--- config.mk ---
export PLATFORM = asap7
export DESIGN_NAME = rf_write_arbiter
export DESIGN_NICKNAME = d
export VERILOG_FILES = /design/src/rtl/rf_write_arbiter.sv
export SDC_FILE = /design/constraint.sdc
export NUM_CORES = 1
export LEC_CHECK = 0
export BUFFER_PORTS_ARGS = -buffer_cell BUFx2_ASAP7_75t_R
export CAP_MARGIN = 20
export CORE_MARGIN = 2.5
export CORE_UTILIZATION = 35
export CORNER = WC
export DETAILED_ROUTE_END_ITERATION = 10
export PLACE_DENSITY = 0.75
export SLEW_MARGIN = 20
export SYNTH_ARGS = -nofsm -noshare
export SYNTH_HDL_FRONTEND = slang
export SYNTH_SLANG_ARGS = --single-unit
--- constraint.sdc ---
# times in ps, capacitances in fF
create_clock -name clk -period 360 [get_ports clk]
set_clock_uncertainty 5 [all_clocks]
set_input_delay 18 -clock clk [delete_from_list [all_inputs] [get_ports clk]]
set_output_delay 18 -clock clk [all_outputs]
set_load 2 [all_outputs]
--- src/rtl/rf_write_arbiter.sv ---
// Two-requester arbiter for the register-file write port: burst-limited round-robin
// with a registered write. Define RF_ARB_FIXED_PRI_EN for strict req0 priority instead.
module rf_write_arbiter #(
  parameter int WIDTH     = 32,
  parameter int ADDR_W    = 5,
  parameter int MAX_BURST = 4
) (
  input  logic              clk,
  input  logic              rst_n,
  input  logic              req0_valid,
  input  logic [ADDR_W-1:0] req0_addr,
  input  logic [WIDTH-1:0]  req0_data,
  output logic              req0_ready,
  input  logic              req1_valid,
  input  logic [ADDR_W-1:0] req1_addr,
  input  logic [WIDTH-1:0]  req1_data,
  output logic              req1_ready,
  output logic              wr_en,
  output logic [ADDR_W-1:0] wr_addr,
  output logic [WIDTH-1:0]  wr_data,
  output logic [1:0]        owner
);

  typedef enum logic [1:0] {IDLE = 2'b00, OWN0 = 2'b01, OWN1 = 2'b10} state_e;

  state_e            state_q, state_d;
  logic              grant0, grant1;
  logic              xfer;
  logic [ADDR_W-1:0] sel_addr;
  logic [WIDTH-1:0]  sel_data;
  logic              wr_en_q, wr_en_d;
  logic [ADDR_W-1:0] wr_addr_q;
  logic [WIDTH-1:0]  wr_data_q;

`ifndef RF_ARB_FIXED_PRI_EN
  localparam int CNT_W = $clog2(MAX_BURST + 1);
  localparam logic [CNT_W-1:0] CNT_MAX = CNT_W'(MAX_BURST);
  localparam logic [CNT_W-1:0] CNT_ONE = CNT_W'(1);

  logic [CNT_W-1:0] cnt_q, cnt_d;
  logic             last_q, last_d;
`endif

  always_comb begin
    grant0 = 1'b0;
    grant1 = 1'b0;
`ifdef RF_ARB_FIXED_PRI_EN
    grant0 = req0_valid;
    grant1 = req1_valid & ~req0_valid;
`else
    cnt_d  = '0;
    last_d = last_q;
    case (state_q)
      OWN0: begin
        if (req1_valid && (cnt_q == CNT_MAX || !req0_valid)) grant1 = 1'b1;
        else if (req0_valid)                                 grant0 = 1'b1;
      end
      OWN1: begin
        if (req0_valid && (cnt_q == CNT_MAX || !req1_valid)) grant0 = 1'b1;
        else if (req1_valid)                                 grant1 = 1'b1;
      end
      default: begin
        // last_q==1 means req1 won last, so req0 takes a tie.
        if (req0_valid && req1_valid) begin
          grant0 = last_q;
          grant1 = ~last_q;
        end else begin
          grant0 = req0_valid;
          grant1 = req1_valid;
        end
      end
    endcase

    // Continuing the same owner counts up (saturating); a new owner restarts at 1.
    if (grant0) begin
      last_d = 1'b0;
      if (state_q == OWN0) cnt_d = (cnt_q == CNT_MAX) ? cnt_q : cnt_q + CNT_ONE;
      else                 cnt_d = CNT_ONE;
    end else if (grant1) begin
      last_d = 1'b1;
      if (state_q == OWN1) cnt_d = (cnt_q == CNT_MAX) ? cnt_q : cnt_q + CNT_ONE;
      else                 cnt_d = CNT_ONE;
    end
`endif
    if (grant0)      state_d = OWN0;
    else if (grant1) state_d = OWN1;
    else             state_d = IDLE;
  end

  assign req0_ready = grant0 & rst_n;
  assign req1_ready = grant1 & rst_n;
  assign xfer       = grant0 | grant1;
  assign sel_addr   = grant1 ? req1_addr : req0_addr;
  assign sel_data   = grant1 ? req1_data : req0_data;
  // Writes to r0 are consumed but never enabled on the register file.
  assign wr_en_d    = xfer && (sel_addr != '0);

  always_ff @(posedge clk or negedge rst_n) begin
    if (!rst_n) begin
      state_q   <= IDLE;
      wr_en_q   <= 1'b0;
      wr_addr_q <= '0;
      wr_data_q <= '0;
    end else begin
      state_q <= state_d;
      wr_en_q <= wr_en_d;
      if (xfer) begin
        wr_addr_q <= sel_addr;
        wr_data_q <= sel_data;
      end
    end
  end

`ifndef RF_ARB_FIXED_PRI_EN
  always_ff @(posedge clk or negedge rst_n) begin
    if (!rst_n) begin
      cnt_q  <= '0;
      last_q <= 1'b1;
    end else begin
      cnt_q  <= cnt_d;
      last_q <= last_d;
    end
  end
`endif

  assign wr_en   = wr_en_q;
  assign wr_addr = wr_addr_q;
  assign wr_data = wr_data_q;
  assign owner   = state_q;

endmodule
--- asap7_excerpts/config.mk ---
# From asap7/config.mk (excerpt)
# The design's config.mk overrides what is set with ?=.
export DONT_USE_CELLS          = *x1p*_ASAP7* *xp*_ASAP7*
export DONT_USE_CELLS          += SDF* ICG*
export PLACE_DENSITY ?= 0.60
export MIN_ROUTING_LAYER       ?= M2
export MIN_CLK_ROUTING_LAYER   ?= M4
export MAX_ROUTING_LAYER       ?= M7
--- asap7_excerpts/tech.lef ---
# From asap7/lef/asap7_tech_1x_201209.lef (excerpt)
LAYER M2
  TYPE ROUTING ;
  DIRECTION HORIZONTAL ;
  WIDTH 0.018 ;
  PITCH 0.045 0.036 ;
END M2
LAYER M3
  TYPE ROUTING ;
  DIRECTION VERTICAL ;
  PITCH 0.036 ;
  WIDTH 0.018 ;
END M3
LAYER M4
  TYPE ROUTING ;
  DIRECTION HORIZONTAL ;
  PITCH 0.048 ;
  WIDTH 0.024 ;
END M4
LAYER M5
  TYPE ROUTING ;
  DIRECTION VERTICAL ;
  PITCH 0.048 ;
  WIDTH 0.024 ;
END M5
LAYER M6
  TYPE ROUTING ;
  DIRECTION HORIZONTAL ;
  PITCH 0.064 ;
  WIDTH 0.032 ;
END M6
LAYER M7
  TYPE ROUTING ;
  DIRECTION VERTICAL ;
  PITCH 0.064 ;
  WIDTH 0.032 ;
  TYPE ROUTING ;
  DIRECTION VERTICAL ;
END M7
# From asap7/lef/asap7sc7p5t_28_R_1x_220121a.lef (excerpt)
SITE asap7sc7p5t
  CLASS CORE ;
  SIZE 0.054 BY 0.270 ;
END asap7sc7p5t
--- asap7_excerpts/setRC.tcl ---
# From asap7/setRC.tcl (excerpt)
# kohm/um and fF/um, for estimates until the routed wires are extracted.
set_layer_rc -layer M2 -resistance 4.62311E-02 -capacitance 1.84542E-01
set_layer_rc -layer M3 -resistance 3.63251E-02 -capacitance 1.53955E-01
set_layer_rc -layer M4 -resistance 2.03083E-02 -capacitance 1.89434E-01
set_layer_rc -layer M5 -resistance 1.93005E-02 -capacitance 1.71593E-01
set_layer_rc -layer M6 -resistance 1.18619E-02 -capacitance 1.76146E-01
set_layer_rc -layer M7 -resistance 1.25311E-02 -capacitance 1.47030E-01
set_wire_rc -signal -resistance 3.23151E-02 -capacitance 1.73323E-01
set_wire_rc -clock -resistance 5.13971E-02 -capacitance 1.44549E-01
--- asap7_excerpts/cells.lib ---
/* Parts of the Liberty data used for synthesis and timing (excerpt, values as in the source).
   Cells: for some kinds of gate, the type with the most instances after synthesis of the first run.
   It also covers part of the worst setup path after layout of the first run. Some of that path's
   arcs have their delay table, in full. All files have the units and conditions of the first.
   Everything else is left out. */
/* asap7/lib/NLDM/asap7sc7p5t_INVBUF_RVT_SS_nldm_220122.lib.gz */
library (asap7sc7p5t_INVBUF_RVT_SS_nldm_211120) {
  delay_model : table_lookup;
  capacitive_load_unit (1,ff);
  leakage_power_unit : "1pW";
  time_unit : "1ps";
  voltage_unit : "1V";
  nom_temperature : 100;
  nom_voltage : 0.63;
  operating_conditions (PVT_0P63V_100C) {
    process : 1;
    temperature : 100;
    voltage : 0.63;
  }
  lu_table_template (delay_template_7x7_x1) {
    variable_1 : input_net_transition;
    variable_2 : total_output_net_capacitance;
  }
  cell (BUFx6f_ASAP7_75t_R) {
    area : 0.1458;
    pin (Y) {
      direction : output;
      function : "A";
      timing () {
        related_pin : "A";
        timing_sense : positive_unate;
        timing_type : combinational;
        cell_rise (delay_template_7x7_x1) {
          index_1 ("5, 10, 20, 40, 80, 160, 320");
          index_2 ("2.88, 5.76, 11.52, 23.04, 46.08, 92.16, 184.32");
          values ( \
            "20.5335, 24.3213, 31.0418, 43.7513, 68.6791, 118.332, 217.476", \
            "22.4354, 26.2877, 32.9521, 45.683, 70.6435, 120.283, 219.439", \
            "26.0903, 29.8465, 36.5101, 49.2132, 74.2049, 123.891, 223.056", \
            "32.6793, 36.4116, 43.1712, 55.8653, 80.8319, 130.511, 229.672", \
            "41.9632, 45.89, 52.7456, 65.4894, 90.5078, 140.126, 239.295", \
            "55.0518, 59.2984, 66.3618, 79.146, 104.113, 153.693, 252.871", \
            "72.2747, 77.3622, 84.9622, 97.9026, 122.668, 172.183, 271.924" \
          );
        }
      }
    }
    pin (A) {
      direction : input;
      capacitance : 1.11924;
    }
  }
  cell (INVx1_ASAP7_75t_R) {
    area : 0.04374;
    leakage_power () {
      value : 707.158;
    }
    pin (Y) {
      direction : output;
      function : "!A";
    }
    pin (A) {
      direction : input;
      capacitance : 0.578766;
    }
  }
}
/* asap7/lib/NLDM/asap7sc7p5t_OA_RVT_SS_nldm_211120.lib.gz */
library (asap7sc7p5t_OA_RVT_SS_nldm_211120) {
  cell (OA222x2_ASAP7_75t_R) {
    area : 0.17496;
    leakage_power () {
      value : 2877.25;
    }
    pin (Y) {
      direction : output;
      function : "(A1 * B1 * C1) + (A1 * B1 * C2) + (A1 * B2 * C1) + (A1 * B2 * C2) + (A2 * B1 * C1) + (A2 * B1 * C2) + (A2 * B2 * C1) + (A2 * B2 * C2)";
    }
    pin (A1) {
      direction : input;
      capacitance : 0.547698;
    }
    pin (A2) {
      direction : input;
      capacitance : 0.503609;
    }
    pin (B1) {
      direction : input;
      capacitance : 0.502966;
    }
    pin (B2) {
      direction : input;
      capacitance : 0.459645;
    }
    pin (C1) {
      direction : input;
      capacitance : 0.506426;
    }
    pin (C2) {
      direction : input;
      capacitance : 0.476348;
    }
  }
}
/* asap7/lib/NLDM/asap7sc7p5t_SEQ_RVT_SS_nldm_220123.lib */
library (asap7sc7p5t_SEQ_RVT_SS_nldm_220123) {
  cell (DFFASRHQNx1_ASAP7_75t_R) {
    area : 0.37908;
    leakage_power () {
      value : 4004.39;
    }
    pin (QN) {
      direction : output;
      function : "IQN";
    }
    pin (CLK) {
      direction : input;
      capacitance : 0.433982;
    }
    pin (D) {
      direction : input;
      capacitance : 0.527811;
    }
    pin (RESETN) {
      direction : input;
      capacitance : 0.704025;
    }
    pin (SETN) {
      direction : input;
      capacitance : 1.02641;
    }
    ff (IQN,IQNN) {
      clear : "!SETN";
      clocked_on : "CLK";
      next_state : "!D";
      preset : "!RESETN";
    }
  }
}
/* asap7/lib/NLDM/asap7sc7p5t_SIMPLE_RVT_SS_nldm_211120.lib.gz */
library (asap7sc7p5t_SIMPLE_RVT_SS_nldm_211120) {
  lu_table_template (delay_template_7x7_x1) {
    variable_1 : input_net_transition;
    variable_2 : total_output_net_capacitance;
  }
  cell (AND3x2_ASAP7_75t_R) {
    area : 0.10206;
    leakage_power () {
      value : 2405.5;
    }
    pin (Y) {
      direction : output;
      function : "(A * B * C)";
    }
    pin (A) {
      direction : input;
      capacitance : 0.548068;
    }
    pin (B) {
      direction : input;
      capacitance : 0.509482;
    }
    pin (C) {
      direction : input;
      capacitance : 0.542222;
    }
  }
  cell (OR3x1_ASAP7_75t_R) {
    area : 0.08748;
    leakage_power () {
      value : 1201.74;
    }
    pin (Y) {
      direction : output;
      function : "(A) + (B) + (C)";
      timing () {
        related_pin : "C";
        timing_sense : positive_unate;
        timing_type : combinational;
        cell_rise (delay_template_7x7_x1) {
          index_1 ("5, 10, 20, 40, 80, 160, 320");
          index_2 ("0.72, 1.44, 2.88, 5.76, 11.52, 23.04, 46.08");
          values ( \
            "20.3787, 25.3569, 34.8384, 53.416, 90.3071, 163.919, 311.033", \
            "22.3247, 27.2784, 36.7692, 55.3506, 92.2447, 165.881, 312.98", \
            "25.8415, 30.7887, 40.28, 58.8839, 95.7981, 169.427, 316.541", \
            "31.9927, 36.9696, 46.4907, 65.1122, 102.049, 175.694, 322.813", \
            "40.4234, 45.4454, 54.9813, 73.7287, 110.695, 184.344, 331.441", \
            "51.9937, 57.2355, 66.8138, 85.4627, 122.404, 196.219, 343.371", \
            "67.084, 72.8118, 82.5984, 101.134, 138.098, 211.882, 359.214" \
          );
        }
      }
    }
    pin (A) {
      direction : input;
      capacitance : 0.549179;
    }
    pin (B) {
      direction : input;
      capacitance : 0.510903;
    }
    pin (C) {
      direction : input;
      capacitance : 0.511424;
    }
  }
}
After elaboration in Yosys (flattened, before gate mapping)

Cells that the tools add are included.
Widths: inputs -> output; s select.

Bits in registers: 44
Bits of input ports: 78
Output and inout port bits: 42
Logic and storage cells: 45

Add/sub/neg operators: 1
Equal/unequal tests: 3
Muxes and demuxes: 21
Bitwise operators: 4
Reduce and logical (&&, ||, !) cells: 10

Operator list:

| cell                | count |
|---|---|
| $mux 32             | 1 |
| $mux 3              | 5 |
| $mux 1              | 10 |
| $mux 5              | 1 |
| $reduce_bool 5->1   | 1 |
| $logic_and 1x1->1   | 4 |
| $mux 2              | 2 |
| $pmux 1 s2          | 2 |
| $add 3x1->3 const B | 1 |
| $eq 3x3->1 const B  | 1 |
| $and 1x1->1         | 2 |
| $eq 2x1->1 const B  | 1 |
| $eq 2x2->1 const B  | 1 |
| $logic_not 1->1     | 2 |
| $logic_or 1x1->1    | 2 |
| $reduce_bool 2->1   | 1 |
| $not 1->1           | 1 |
| $or 1x1->1          | 1 |

Depth between registers and ports, before layout

Gate-level depths: netlist of the first run.

Word-level depth: 8
Gate-level depth with buffers: 7
Mapped depth without buffers: 5

Worst setup path before layout of the first run

Ideal clock, no wire load.

Path kind: register -> register
Start point: reg state_q[1] (netlist: owner[1])
End point: reg wr_data_q[25] (netlist: wr_data[25])
Library setup time: 35.0 ps
Arrival time: 371.0 ps
Data required time: 320.0 ps
Path slack: -51.0 ps
Cell stages (with the launch flop): 8
Path buffers: 2
Period minus slack after synthesis: 411.0 ps
Cells stage by stage: DFFASRHQNx1 -> INVx3 -> AND5x2 -> AO221x1 -> BUFx6f -> BUFx4f -> OR3x1 -> AND3x2

Longest elaborated chain between the ends: 3
Elaborated cells between the ends (all ways): 6
Those cells by class: 2 x eq/ne; 3 x mux; 1 x bitwise

RTL lines:

| item                                            | RTL line | text |
|---|---|---|
| start: declaration                              | 26       | `state_e state_q, state_d;` |
| start signal: assignment                        | 105      | `state_q <= state_d;` |
| $eq 2x2->1 / $eq 2x1->1 (equally long branches) | 53       | `case (state_q)` |
| $pmux 1 s2                                      | 53       |  |
| $mux 32 / $or 1x1->1 (equally long branches)    | 94, 92   |  |
| end signal: assignment                          | 109      | `wr_data_q <= sel_data;` |
| end: declaration                                | 33       | `logic [WIDTH-1:0] wr_data_q;` |

Several ways; a longest one is shown, not always the timed one.
A chain may end at the register's enable or synchronous reset.

Final worst setup path of the first run

Start point: reg state_q[0] (netlist: owner[0])
End point: reg wr_data_q[10] (netlist: wr_data[10])

The elaborated chain is that of the path after synthesis.

The excerpt's cells in the synthesized netlist of the first run

Cells by type:

| library cell                  | count | area (um^2) |
|---|---|---|
| OR3x1                         | 77    | 6.736 |
| DFFASRHQNx1                   | 44    | 16.680 |
| INVx1                         | 44    | 1.925 |
| OA222x2                       | 37    | 6.474 |
| AND3x2                        | 28    | 2.858 |
| BUFx6f                        | 4     | 0.583 |
| types not in the excerpt (24) | 68    | 6.371 |
| all cells                     | 302   | 41.626 |

Cell delays on the worst setup path of the routed design of the first run

With extracted wires. A load is pins plus wire; the timer also models wire resistance, so a delay can differ from the table's value at that load.

Path kind: register -> register
Launch clock arrival: 82.5 ps

Arcs:

| library cell | arc       | edge in and out | wire delay to the input (ps) | input transition (ps) | fanout | load capacitance (fF) | arc delay (ps) |
|---|---|---|---|---|---|---|---|
| DFFASRHQNx1  | CLK -> QN | rise -> fall    | 0.0                          | 37.5                  | 4      | 3.69                  | 121.1 |
| INVx2        | A -> Y    | fall -> rise    | 0.3                          | 69.5                  | 2      | 1.16                  | 21.9 |
| AND2x2       | A -> Y    | rise -> rise    | 0.1                          | 26.1                  | 5      | 3.02                  | 39.9 |
| AO221x2      | A1 -> Y   | rise -> rise    | 0.1                          | 30.8                  | 2      | 1.20                  | 51.9 |
| BUFx2        | A -> Y    | rise -> rise    | 0.1                          | 21.8                  | 1      | 1.21                  | 29.6 |
| BUFx6f       | A -> Y    | rise -> rise    | 0.1                          | 15.0                  | 1      | 2.38                  | 23.6 |
| BUFx12f      | A -> Y    | rise -> rise    | 0.2                          | 12.0                  | 6      | 11.64                 | 27.2 |
| BUFx12f      | A -> Y    | rise -> rise    | 0.8                          | 21.7                  | 11     | 8.58                  | 27.7 |
| OR3x1        | C -> Y    | rise -> rise    | 3.2                          | 21.2                  | 1      | 0.74                  | 26.3 |
| AND3x2       | B -> Y    | rise -> rise    | 0.1                          | 17.6                  | 1      | 1.06                  | 42.0 |

Arrival time: 498.8 ps
Data required time: 411.4 ps
Path slack: -87.4 ps

==> impl_results.md, run 1 <==
- Die Height: 15.9 µm
- Starting Density: 36.4%
- Post-synth top area share: 40.1%
- Failing checks: setup timing
- Num rows: 39
- Core box area: around 110 µm²
- DR vias: roughly 4.5k
- RSZ-0062 raised after global routing: true
- Largest fanout on the critical path: 11
- Synth cell types: 30
- Asr flop ratio synth: 100%
- Largest net degree at the start of global routing: 42
- Sequential area share after synthesis: approximately 40%
- Fraction of layout cells with a size suffix above 1: between 50% and 60%
- IO Port Bufs: about 120
- Combinational share of power: 49.5%
- Area leader, netlist: DFFASRHQNx1
- First-pass GRT wire length: 2.17 mm
- Synth Flop Type: DFFASRHQNx1
- Final hold viol count: 0
- Worst VDD drop: between 2 and 3 mV
- CP Buf/Inv Count: 5
- P_int: 0.257 mW
- Ant diodes: 0
- Post-DP HPWL: 1.01 mm
- Synthesized area: 41.6 µm²
- # IOs: 120
- Power density cells: a little over 6000 nW/µm²
- Fin crit share: 124%
- Max Freq: 2240 MHz
- Cts bufs inserted: 5
- Reg power frac: between 30% and 40%
- Post-layout nets: approximately 650
- Crit-path slowest cell: DFFASRHQNx1
- Longest Clk Path Bufs: 2
- Antenna-violating nets left: 0
- CTS sink cnt: 44
- Routed wire per std cell: between 2 and 2.5 µm
- CTS tree: done
- Most frequent cells in the layout: BUFx2 (231), OR3x1 (77), DFFASRHQNx1 (44), TIEHIx1 (44), INVx1 (43)
- Final slew viol count: 0
- Worst path top cell family by delay: buffers and inverters
- Power, Total: 0.386 mW
- Clock insertion delay at the later pin of the skew report: 84 ps
- Worst setup SP type: flip-flop
- Total die area: ~250 µm²
- M3 WL: 676 µm
- Clk pwr share: 17.6%
- Number of remaining DRC errors: 0
- Synth area leaders: DFFASRHQNx1 (40%), OR3x1 (16%), OA222x2 (16%), AND3x2 (6.9%), INVx1 (4.6%)
- Worst path arrival time: roughly 500 ps
- Actual slew at the worst max-slew pin: 163 ps
- Flop2flop setup slack: -87 ps
- Critical Path RT: about 410 ps
- Commonest non-fill, non-tap cell in the layout: BUFx2
- Setup TNS: -3209 ps
- Cells after Synth: 302
- Filler cell count: 586
- M4 routed WL: 231 µm
- Final worst slack: -87.4 ps
- WL M2: 450 µm
- Max-cap violation count: 0
- Switching share of power: 33.3%
- Relative slew slack: 49.2%
- Gr usage total: under 10%
- First DRT Iteration DRCs: 143
- Type of the worst setup path: reg2reg
- Routability cong.: approximately 0.53
- Syn Area/Cell: 0.138 µm²
- Crit path cell chain: INVx2, AND2x2, AO221x2, BUFx2, BUFx6f, BUFx12f, BUFx12f, OR3x1, AND3x2
- YS warnings: 1
- Hold Path Class: in2reg
- Root Driver: BUFx4
- Critical path capture point type: flip-flop
- Gr ovfl total: 0
- Detailed Route WL: 1.48 mm
- Status: finished with violations
- Net switching power: 0.129 mW
- CP most frequent cell: BUFx12f
- CTS clock-pin slew for the worst setup and hold paths: approximately 38 ps
- Layout Area Growth over Synthesis: 53.7%
- Pre-antenna DRT Iters: 4
- Number of global-route vias before repair: 4073
- Chip Width: ~16 µm
- Worst path max stage delay: 121 ps
- Leak Pwr: 650 nW
- Final Critical Period: 447 ps
- Flops & latches, synth: 44
- Setup violators final: 40
- Htree depth: 2
- Via density: around 6.9
what timing repair did:
| action | in CTS | in global routing |
|---|---|---|
| resized for setup | 12 | 14 |
| setup buffers | 3 | 5 |
| endpoints found under the setup margin | 40 | 40 |
| cloned | 1 | 3 |
| hold buffers | 97 | 1 |
| pin swaps | 2 | 2 |
| endpoints found under the hold margin | 59 | 1 |
worst min-delay path, stage by stage:
cell    delay (ps)
BUFx2           36
AO33x2          49
AND3x1          25
through the flow:
step           hold slack, ps  utilization (%)  instances  setup WS [ps]  instance area [µm²]
2_1_floorplan           -29.8                -        345          -39.0                 43.6
3_3_place_gp             46.1             47.2        533          -36.5                 53.9
3_5_place_dp             47.3             47.2        533          -39.5                 53.9
4_1_cts                 0.301             54.7        642          -87.9                 62.5
5_1_grt                  10.2             56.0        650           -108                 64.0
6_report                 14.2             56.0        650          -87.4                 64.0
synth_stat cells (2+ instances only):
library cell / n
DFFASRHQNx1: 44
OR3x1: 77
AND3x1: 11
BUFx4f: 2
INVx1: 44
AO21x1: 3
BUFx2: 20
OA222x2: 37
BUFx6f: 4
BUFx3: 3
AND3x2: 28
AND2x2: 5
OA21x2: 3
NAND2x1: 4
INVx2: 2
cell type report:
type	count	area [µm²]	share of cell area [%]
tie cells	44	1.92	3.01
inverters	47	2.13	3.33
repair buffers	248	19.8	30.9
flip-flops and latches	44	16.7	26.1
multi-input cells	181	20.3	31.8
clock buffers	7	0.787	1.23
clock inverters	1	0.0729	0.114
well taps	78	2.27	3.56
state kept, by name, indices dropped and copies added, names as in the netlist:
| name | cells |
|---|---|
| wr_data | 32 |
| wr_addr | 5 |
| cnt_q | 3 |
| owner | 2 |
| last_q | 1 |
| wr_en | 1 |
routing by layer:
| metal | share of wire, % | vias to the layer above | track usage [%] |
|---|---|---|---|
| M1 | - | 1617 | - |
| M2 | 30 | 2308 | 13.4 |
| M3 | 46 | 463 | 13.2 |
| M4 | 16 | 93 | 3.25 |
| M5 | 8.1 | 0 | 2.98 |
| M6 | 0 | 0 | 0 |
| M7 | 0 | - | 0 |
power by group through the flow:
stage / registers (mW) / clock network (mW) / logic (mW)
after floorplan: 0.129 / 0 / 0.106
after global placement: 0.129 / 0 / 0.152
after detailed placement: 0.130 / 0 / 0.154
after CTS: 0.127 / 0.0700 / 0.177
after global routing: 0.128 / 0.0732 / 0.200
final: 0.127 / 0.0681 / 0.191
path summary, 6_finish.rpt:
| check | cells after the start | from | to |
|---|---|---|---|
| hold reg to reg | 2 | last_q$_DFFE_PN1P_ | last_q$_DFFE_PN1P_ |
| setup / recovery | 9 | owner[0]$_DFF_PN0_ | wr_data[10]$_DFFE_PN0P_ |
| setup reg to reg | 9 | owner[0]$_DFF_PN0_ | wr_data[10]$_DFFE_PN0P_ |
| max in group asynchronous | 5 | rst_n | wr_data[14]$_DFFE_PN0P_ |
| min in group asynchronous | 5 | rst_n | owner[1]$_DFF_PN0_ |
| hold / removal | 3 | req0_valid | cnt_q[2]$_DFF_PN0_ |
cells by family (layout without fill, tap and decap cells):
logic type                Yosys count  in the layout  share of synthesized area, %
and+or+nand+nor                   130            130                          28.9
buffers and inverters              76            303                          11.2
AOI/OAI and AO/OA                  49             49                          19.0
DFF                                44             44                          40.1
xor gates and xnor gates            2              2                         0.771
other                               1             44                         0.105
Power figures use the tool's default switching activity.
==> inputs of run 2 (changes only) <==
--- a/config.mk
+++ b/config.mk
@@ -7,11 +7,12 @@
 export LEC_CHECK = 0
 export BUFFER_PORTS_ARGS = -buffer_cell BUFx2_ASAP7_75t_R
 export CAP_MARGIN = 20
-export CORE_MARGIN = 2.5
-export CORE_UTILIZATION = 35
+export CORE_MARGIN = 2
+export CORE_UTILIZATION = 46
 export CORNER = WC
+export CTS_CLUSTER_SIZE = 12
 export DETAILED_ROUTE_END_ITERATION = 10
-export PLACE_DENSITY = 0.75
+export PLACE_DENSITY = 0.9
 export SLEW_MARGIN = 20
 export SYNTH_ARGS = -nofsm -noshare
 export SYNTH_HDL_FRONTEND = slang
==> run 2 against run 1 <==
  * The run still ends with setup timing unresolved
  * Routed wire length down 3.8%
  * First-iteration DRC count down 24%
  * Combinational power about the same
  * Flip-flop and latch count unchanged
  * Global-route usage up 2.4 points
  * Maximum frequency down 2.4%
  * Power down 3.9%
  * Critical path depth down 3
  * Sequential power about the same
  * Non-clock buffer count up 6
  * Critical endpoint is now req0_ready
==> impl_results.md, run 2 (synthesis results as in run 1) <==
- Cell Count, Final, Fillers Out: 645 (-0.77%)
- Post-layout nets: 655 (+0.92%)
- Core box area: 86.8 µm² (-24%)
- Post-DP HPWL: 965 µm (-4.6%)
- Worst path max stage delay: 117 ps (-4 ps)
- Via density: 6.94 (+0.71%)
- Leak Pwr: 663 nW (+2.0%)
- Max Freq: 2180 MHz (-2.4%)
- Htree depth: 2 (unchanged)
- Gr ovfl total: 0 (unchanged)
- Critical path capture point type: primary output
- Starting Density: 48.0% (+12 points)
- Status: finished with violations
- Antenna-violating nets left: 0 (unchanged)
- Switching share of power: 35.1% (+1.7 points)
- First-pass GRT wire length: 2.14 mm (-1.5%)
- Pre-antenna DRT Iters: 4 (unchanged)
- CTS tree: done
- P_int: 0.240 mW (-6.4%)
- Worst VDD drop: 2.42 mV (-12%)
- Total die area: 183 µm² (-28%)
- Power, Total: 0.371 mW (-3.9%)
- Placed Cells incl. Taps: 529 (-0.75%)
- Fraction of layout cells with a size suffix above 1: 60.0% (+0.35 points)
- Routed wire per std cell: 2.20 µm (-3.0%)
- Crit-path slowest cell: DFFASRHQNx1
- Layout Area Growth over Synthesis: 54.2%
- Setup violators final: 41 (+2.5%)
- Final hold viol count: 0 (unchanged)
- WL M2: 392 µm (-13%)
- IO Port Bufs: 119 (unchanged)
- Num rows: 34 (-13%)
- Die Height: 13.5 µm (-15%)
- Critical Path RT: 337 ps (-74 ps)
- Actual slew at the worst max-slew pin: 204 ps (+41.3 ps)
- Detailed Route WL: 1.42 mm (-3.8%)
- Number of remaining DRC errors: 0 (unchanged)
- Final slew viol count: 0 (unchanged)
- # IOs: 120 (unchanged)
- Worst path arrival time: 435 ps (-63 ps)
- Final worst slack: -98.5 ps (-11.1 ps)
- CTS sink cnt: 44 (unchanged)
- Max-cap violation count: 0 (unchanged)
- Worst setup SP type: flip-flop
- Cts bufs inserted: 5 (unchanged)
- DR vias: 4478 (-0.067%)
- Reg power frac: 34.3% (+1.4 points)
- Crit path cell chain: INVx1, OR3x1, AO221x2, OA21x2, AND2x4, BUFx6f
- Ant diodes: 0 (unchanged)
- CTS clock-pin slew for the worst setup and hold paths: 64 ps (+26 ps)
- Longest Clk Path Bufs: 2 (unchanged)
- Final Critical Period: 458 ps (+11.1 ps)
- RSZ-0062 raised after global routing: true
- Net switching power: 0.130 mW (+1.1%)
- Routability cong.: 0.548 (+4.1%)
- Clk pwr share: 13.5% (-4.1 points)
- Largest fanout on the critical path: 4 (-7)
- Chip Width: 13.5 µm (-15%)
- Hold Path Class: in2reg
- Largest net degree at the start of global routing: 44 (+4.8%)
- Commonest non-fill, non-tap cell in the layout: BUFx2
- Type of the worst setup path: reg2out
- Failing checks: setup timing
- First DRT Iteration DRCs: 108 (-24%)
- Combinational share of power: 52.2% (+2.7 points)
- Filler cell count: 418 (-29%)
- Design Area, Final: 64.2 µm² (+0.30%)
- Fin crit share: 127% (+3.1 points)
- M3 WL: 716 µm (+5.9%)
- Power density cells: 5780 nW/µm² (-4.2%)
- Cell area after placement: 54.2 µm² (+0.46%)
- Most frequent cells in the layout: BUFx2 (231), OR3x1 (77), DFFASRHQNx1 (44), TIEHIx1 (44), INVx1 (43)
- M4 routed WL: 207 µm (-10%)
- Relative slew slack: 36.3% (-13 points)
- Gr usage total: 9.05% (+2.4 points)
- Clock insertion delay at the later pin of the skew report: 82 ps (-2 ps)
- Setup TNS: -3204 ps (+4.60 ps)
- Number of global-route vias before repair: 4207 (+3.3%)
- Number of flip-flops in the largest register: 32 (unchanged)
- Root Driver: BUFx2
## run 2: changes by cell type in the layout (fill, tap and decap cells not counted), sizes merged
cell / delta
BUF: +4
INV: +1
## run 2: worst paths after layout
kind / from / end / slack [ps] / cells after the start
worst max-delay path: cnt_q[0]$_DFF_PN0_ / req0_ready / -98 / 6
worst min-delay path: req1_valid / cnt_q[2]$_DFF_PN0_ / 9 / 3
worst max register to register: owner[1]$_DFF_PN0_ / wr_data[7]$_DFFE_PN0P_ / -84 / 8
worst min register to register: last_q$_DFFE_PN1P_ / last_q$_DFFE_PN1P_ / 105 / 2
max in group asynchronous: rst_n / last_q$_DFFE_PN1P_ / 194 / 4
min in group asynchronous: rst_n / owner[0]$_DFF_PN0_ / 26 / 5
## run 2: cell type report
cell class	count	area (µm²)	share of cell area [%]
flip-flops and latches	44	16.7	26.0
well taps	68	1.98	3.09
tie cells	44	1.92	3.00
multi-input cells	181	20.5	31.9
clock buffers	5	0.365	0.568
inverters	47	2.13	3.32
clock inverters	2	0.146	0.227
repair buffers	254	20.4	31.9
## run 2: worst max-delay path, delay by kind of cell, from the launching register on
| family | cells | cell delay [ps] |
|---|---|---|
| buffers and inverters | 2 | 53 |
| and+or+nand+nor | 2 | 81 |
| DFF | 1 | 117 |
| AOI/OAI and AO/OA | 2 | 101 |
## run 2: what timing repair did
item                       CTS  global route
hold buffers                97             1
pin swaps                    2             9
hold endpoints to repair    39             1
gates resized for setup     25            17
setup buffers                9             6
setup endpoints to repair   42            45
gates cloned                 2             0
## run 2: routing by layer
layer  GRT usage (%)  share of wire (%)
M5              3.80                7.4
M6                 0                  0
M3              19.7                 50
M2              17.4                 28
M7                 0                  0
M4              3.01                 15
## run 2: power by group through the flow
| stage | Sequential, mW | Combinational (mW) | Clock, mW |
|---|---|---|---|
| global placement | 0.130 | 0.154 | 0 |
| floorplan | 0.129 | 0.106 | 0 |
| detailed placement | 0.130 | 0.156 | 0 |
| CTS | 0.127 | 0.189 | 0.0506 |
| global route | 0.128 | 0.201 | 0.0535 |
| finish | 0.127 | 0.194 | 0.0503 |
## run 2: through the flow
step                util, %  setup WS (ps)  hold WS (ps)
floorplan                 -          -39.0         -29.8
global placement       62.4          -32.9          12.1
finish                 74.0          -98.5          9.14
CTS                    73.3          -99.1         0.665
global route           74.0           -110          2.44
detailed placement     62.4          -35.8          12.1
==> inputs of run 3 (changes only) <==
--- a/config.mk
+++ b/config.mk
@@ -12,8 +12,10 @@
 export CORNER = WC
 export CTS_CLUSTER_SIZE = 12
 export DETAILED_ROUTE_END_ITERATION = 10
+export GPL_TIMING_DRIVEN = 0
 export PLACE_DENSITY = 0.9
 export SLEW_MARGIN = 20
 export SYNTH_ARGS = -nofsm -noshare
 export SYNTH_HDL_FRONTEND = slang
 export SYNTH_SLANG_ARGS = --single-unit
+export TNS_END_PERCENT = 30
==> run 3 against run 2 <==
  * The flow still finishes with violations (setup timing)
  * First-iteration DRC count increased by 46%
  * Die area stayed put
  * Register-to-register slack got worse by 15 ps
  * Via count grew 3.3%
  * Clock-buffer cell count is 3 higher
  * Clock power up 46%
  * Worst setup slack got worse by 26 ps
  * Non-clock buffer count up 13
  * Utilization up 0.62 points
  * Combinational power barely moved
  * Critical path type unchanged
  * Critical endpoint unchanged
==> impl_results.md, run 3 (synthesis results as in run 1) <==
- Worst setup SP type: flip-flop
- Crit-path slowest cell: DFFASRHQNx1
- Failing checks: setup timing
- Antenna-violating nets left: 0 (unchanged)
- Max Freq: 2070 MHz (-5.3%)
- Critical Path RT: 337 ps (about the same)
- Actual slew at the worst max-slew pin: 129 ps (-74.7 ps)
- Ant diodes: 0 (unchanged)
- Largest fanout on the critical path: 4 (unchanged)
- Leak Pwr: 660 nW (-0.40%)
- First DRT Iteration DRCs: 158 (+46%)
- IO Port Bufs: 118 (-0.84%)
- Longest Clk Path Bufs: 2 (unchanged)
- Reg power frac: 32.3% (-2.0 points)
- Hold Path Class: in2reg
- Worst path max stage delay: 116 ps (about the same)
- Commonest non-fill, non-tap cell in the layout: BUFx2
- Final hold viol count: 0 (unchanged)
- Clock insertion delay at the later pin of the skew report: 85 ps (+3 ps)
- Final slew viol count: 0 (unchanged)
- CTS sink cnt: 44 (unchanged)
- # IOs: 120 (unchanged)
- Layout Area Growth over Synthesis: 55.4%
- Post-layout nets: 668 (+2.0%)
- Worst path arrival time: 461 ps (+26 ps)
- Switching share of power: 33.2% (-1.9 points)
- Filler cell count: 430 (+2.9%)
- Pre-antenna DRT Iters: 4 (unchanged)
- Die Height: 13.5 µm (unchanged)
- Post-DP HPWL: 992 µm (+2.8%)
- Max-cap violation count: 0 (unchanged)
- Worst VDD drop: 2.15 mV (-11%)
- Cts bufs inserted: 5 (unchanged)
- CP most frequent cell: BUFx6f
- Clk pwr share: 18.7% (+5.2 points)
- Setup violators final: 44 (+7.3%)
- CTS tree: done
- Num rows: 34 (unchanged)
- Layout Utilization: 74.6% (+0.62 points)
- Root Driver: BUFx2
- Detailed Route WL: 1.48 mm (+3.8%)
- Combinational share of power: 49.1% (-3.1 points)
- Fraction of layout cells with a size suffix above 1: 60.7% (+0.78 points)
- Routed wire per std cell: 2.24 µm (+1.6%)
- Final worst slack: -124 ps (-25.5 ps)
- DR vias: 4624 (+3.3%)
- Type of the worst setup path: reg2out
- Htree depth: 2 (unchanged)
- Status: finished with violations
- Starting Density: 48.0% (unchanged)
- CTS clock-pin slew for the worst setup and hold paths: 66 ps (+3 ps)
- RSZ-0062 raised after global routing: true
- Flop2flop setup slack: -99 ps (-15 ps)
- Number of remaining DRC errors: 0 (unchanged)
- Worst path top cell family by delay: flip-flops
- Setup TNS: -3679 ps (-475 ps)
- CP Buf/Inv Count: 3 (+1)
- Total die area: 183 µm² (unchanged)
- Largest net degree at the start of global routing: 45 (+2.3%)
- Crit path cell chain: INVx1, OR3x1, AO221x1, BUFx6f, OA21x2, AND2x4, BUFx6f
- Via density: 7.02 (+1.1%)
- Gr ovfl total: 0 (unchanged)
- Most frequent cells in the layout: BUFx2 (254), OR3x1 (77), DFFASRHQNx1 (44), TIEHIx1 (44), INVx1 (43)
- Gr usage total: 9.56% (+0.51 points)
- Core box area: 86.8 µm² (unchanged)
- Number of global-route vias before repair: 4371 (+3.9%)
- Critical path capture point type: primary output
- Routability cong.: 0.592 (+8.1%)
- Power density cells: 6080 nW/µm² (+5.1%)
- Hold slack final: 6.83 ps (-2.31 ps)
- Relative slew slack: 59.6% (+23 points)
- Chip Width: 13.5 µm (unchanged)
- Final Critical Period: 484 ps (+25.5 ps)
- Net switching power: 0.131 mW (+0.31%)
- P_int: 0.262 mW (+9.0%)
- First-pass GRT wire length: 2.23 mm (+4.2%)
- Number of flip-flops in the largest register: 32 (unchanged)
- Fin crit share: 134% (+7.1 points)
[run 3: cell count changes in the layout (fill, tap and decap cells not counted), sizes merged]
| cell | change |
|---|---|
| INV | -2 |
| BUF | +16 |
[run 3: final timing paths]
path / end / depth (start not counted) / startpoint
max: req0_ready / 7 / cnt_q[1]$_DFF_PN0_
min: wr_data[0]$_DFFE_PN0P_ / 4 / req1_data[0]
max reg2reg: wr_addr[3]$_DFFE_PN0P_ / 9 / cnt_q[1]$_DFF_PN0_
min reg2reg: last_q$_DFFE_PN1P_ / 2 / last_q$_DFFE_PN1P_
max in group asynchronous: last_q$_DFFE_PN1P_ / 5 / rst_n
min in group asynchronous: wr_data[20]$_DFFE_PN0P_ / 5 / rst_n
[run 3: tightest hold or removal path, delay by kind of cell]
family / cells / cell delay (ps)
and+or+nand+nor: 2 / 64
buffers and inverters: 2 / 51
[run 3: timing repair]
item | CTS | global route
pin swaps | 17 | 16
endpoints found under the hold margin | 84 | 1
setup endpoints to repair | 42 | 44
hold buffers | 97 | 1
gates cloned | 1 | 0
setup buffers | 17 | 8
[run 3: final cells by class]
class	count	area, µm²	area share (%)
multi-input cells	181	20.3	31.4
tie cells	44	1.92	2.97
plain buffers	26	2.65	4.10
inverters	47	2.13	3.29
well taps	68	1.98	3.06
flip-flops and latches	44	16.7	25.8
clock buffers	8	0.948	1.46
repair buffers	241	18.1	27.9
[run 3: through the flow]
stage                     setup WS, ps  total power [mW]  cells  instance area (µm²)
after floorplan                  -39.0             0.235    345                 43.5
after global placement           -63.0             0.283    531                 54.1
after detailed placement         -69.1             0.286    531                 54.1
after CTS                         -128             0.385    651                 63.8
after global routing              -139             0.404    659                 64.7
final                             -124             0.393    659                 64.7
[run 3: power by group through the flow]
| stage | clock network (mW) | registers, mW | logic (mW) |
|---|---|---|---|
| detailed placement | 0 | 0.130 | 0.156 |
| global route | 0.0764 | 0.128 | 0.200 |
| finish | 0.0734 | 0.127 | 0.193 |
| floorplan | 0 | 0.129 | 0.106 |
| global placement | 0 | 0.130 | 0.153 |
| CTS | 0.0736 | 0.127 | 0.185 |
[run 3: per-layer routing]
| metal | vias to the layer above | global-route usage, % | wire, µm | part of all wire [%] |
|---|---|---|---|---|
| M5 | 0 | 4.65 | 126 | 8.5 |
| M4 | 96 | 2.71 | 191 | 13 |
| M3 | 473 | 21.4 | 751 | 51 |
| M1 | 1655 | - | - | - |
| M2 | 2400 | 17.6 | 407 | 28 |
| M7 | - | 0 | 0 | 0 |
| M6 | 0 | 0 | 0 | 0 |
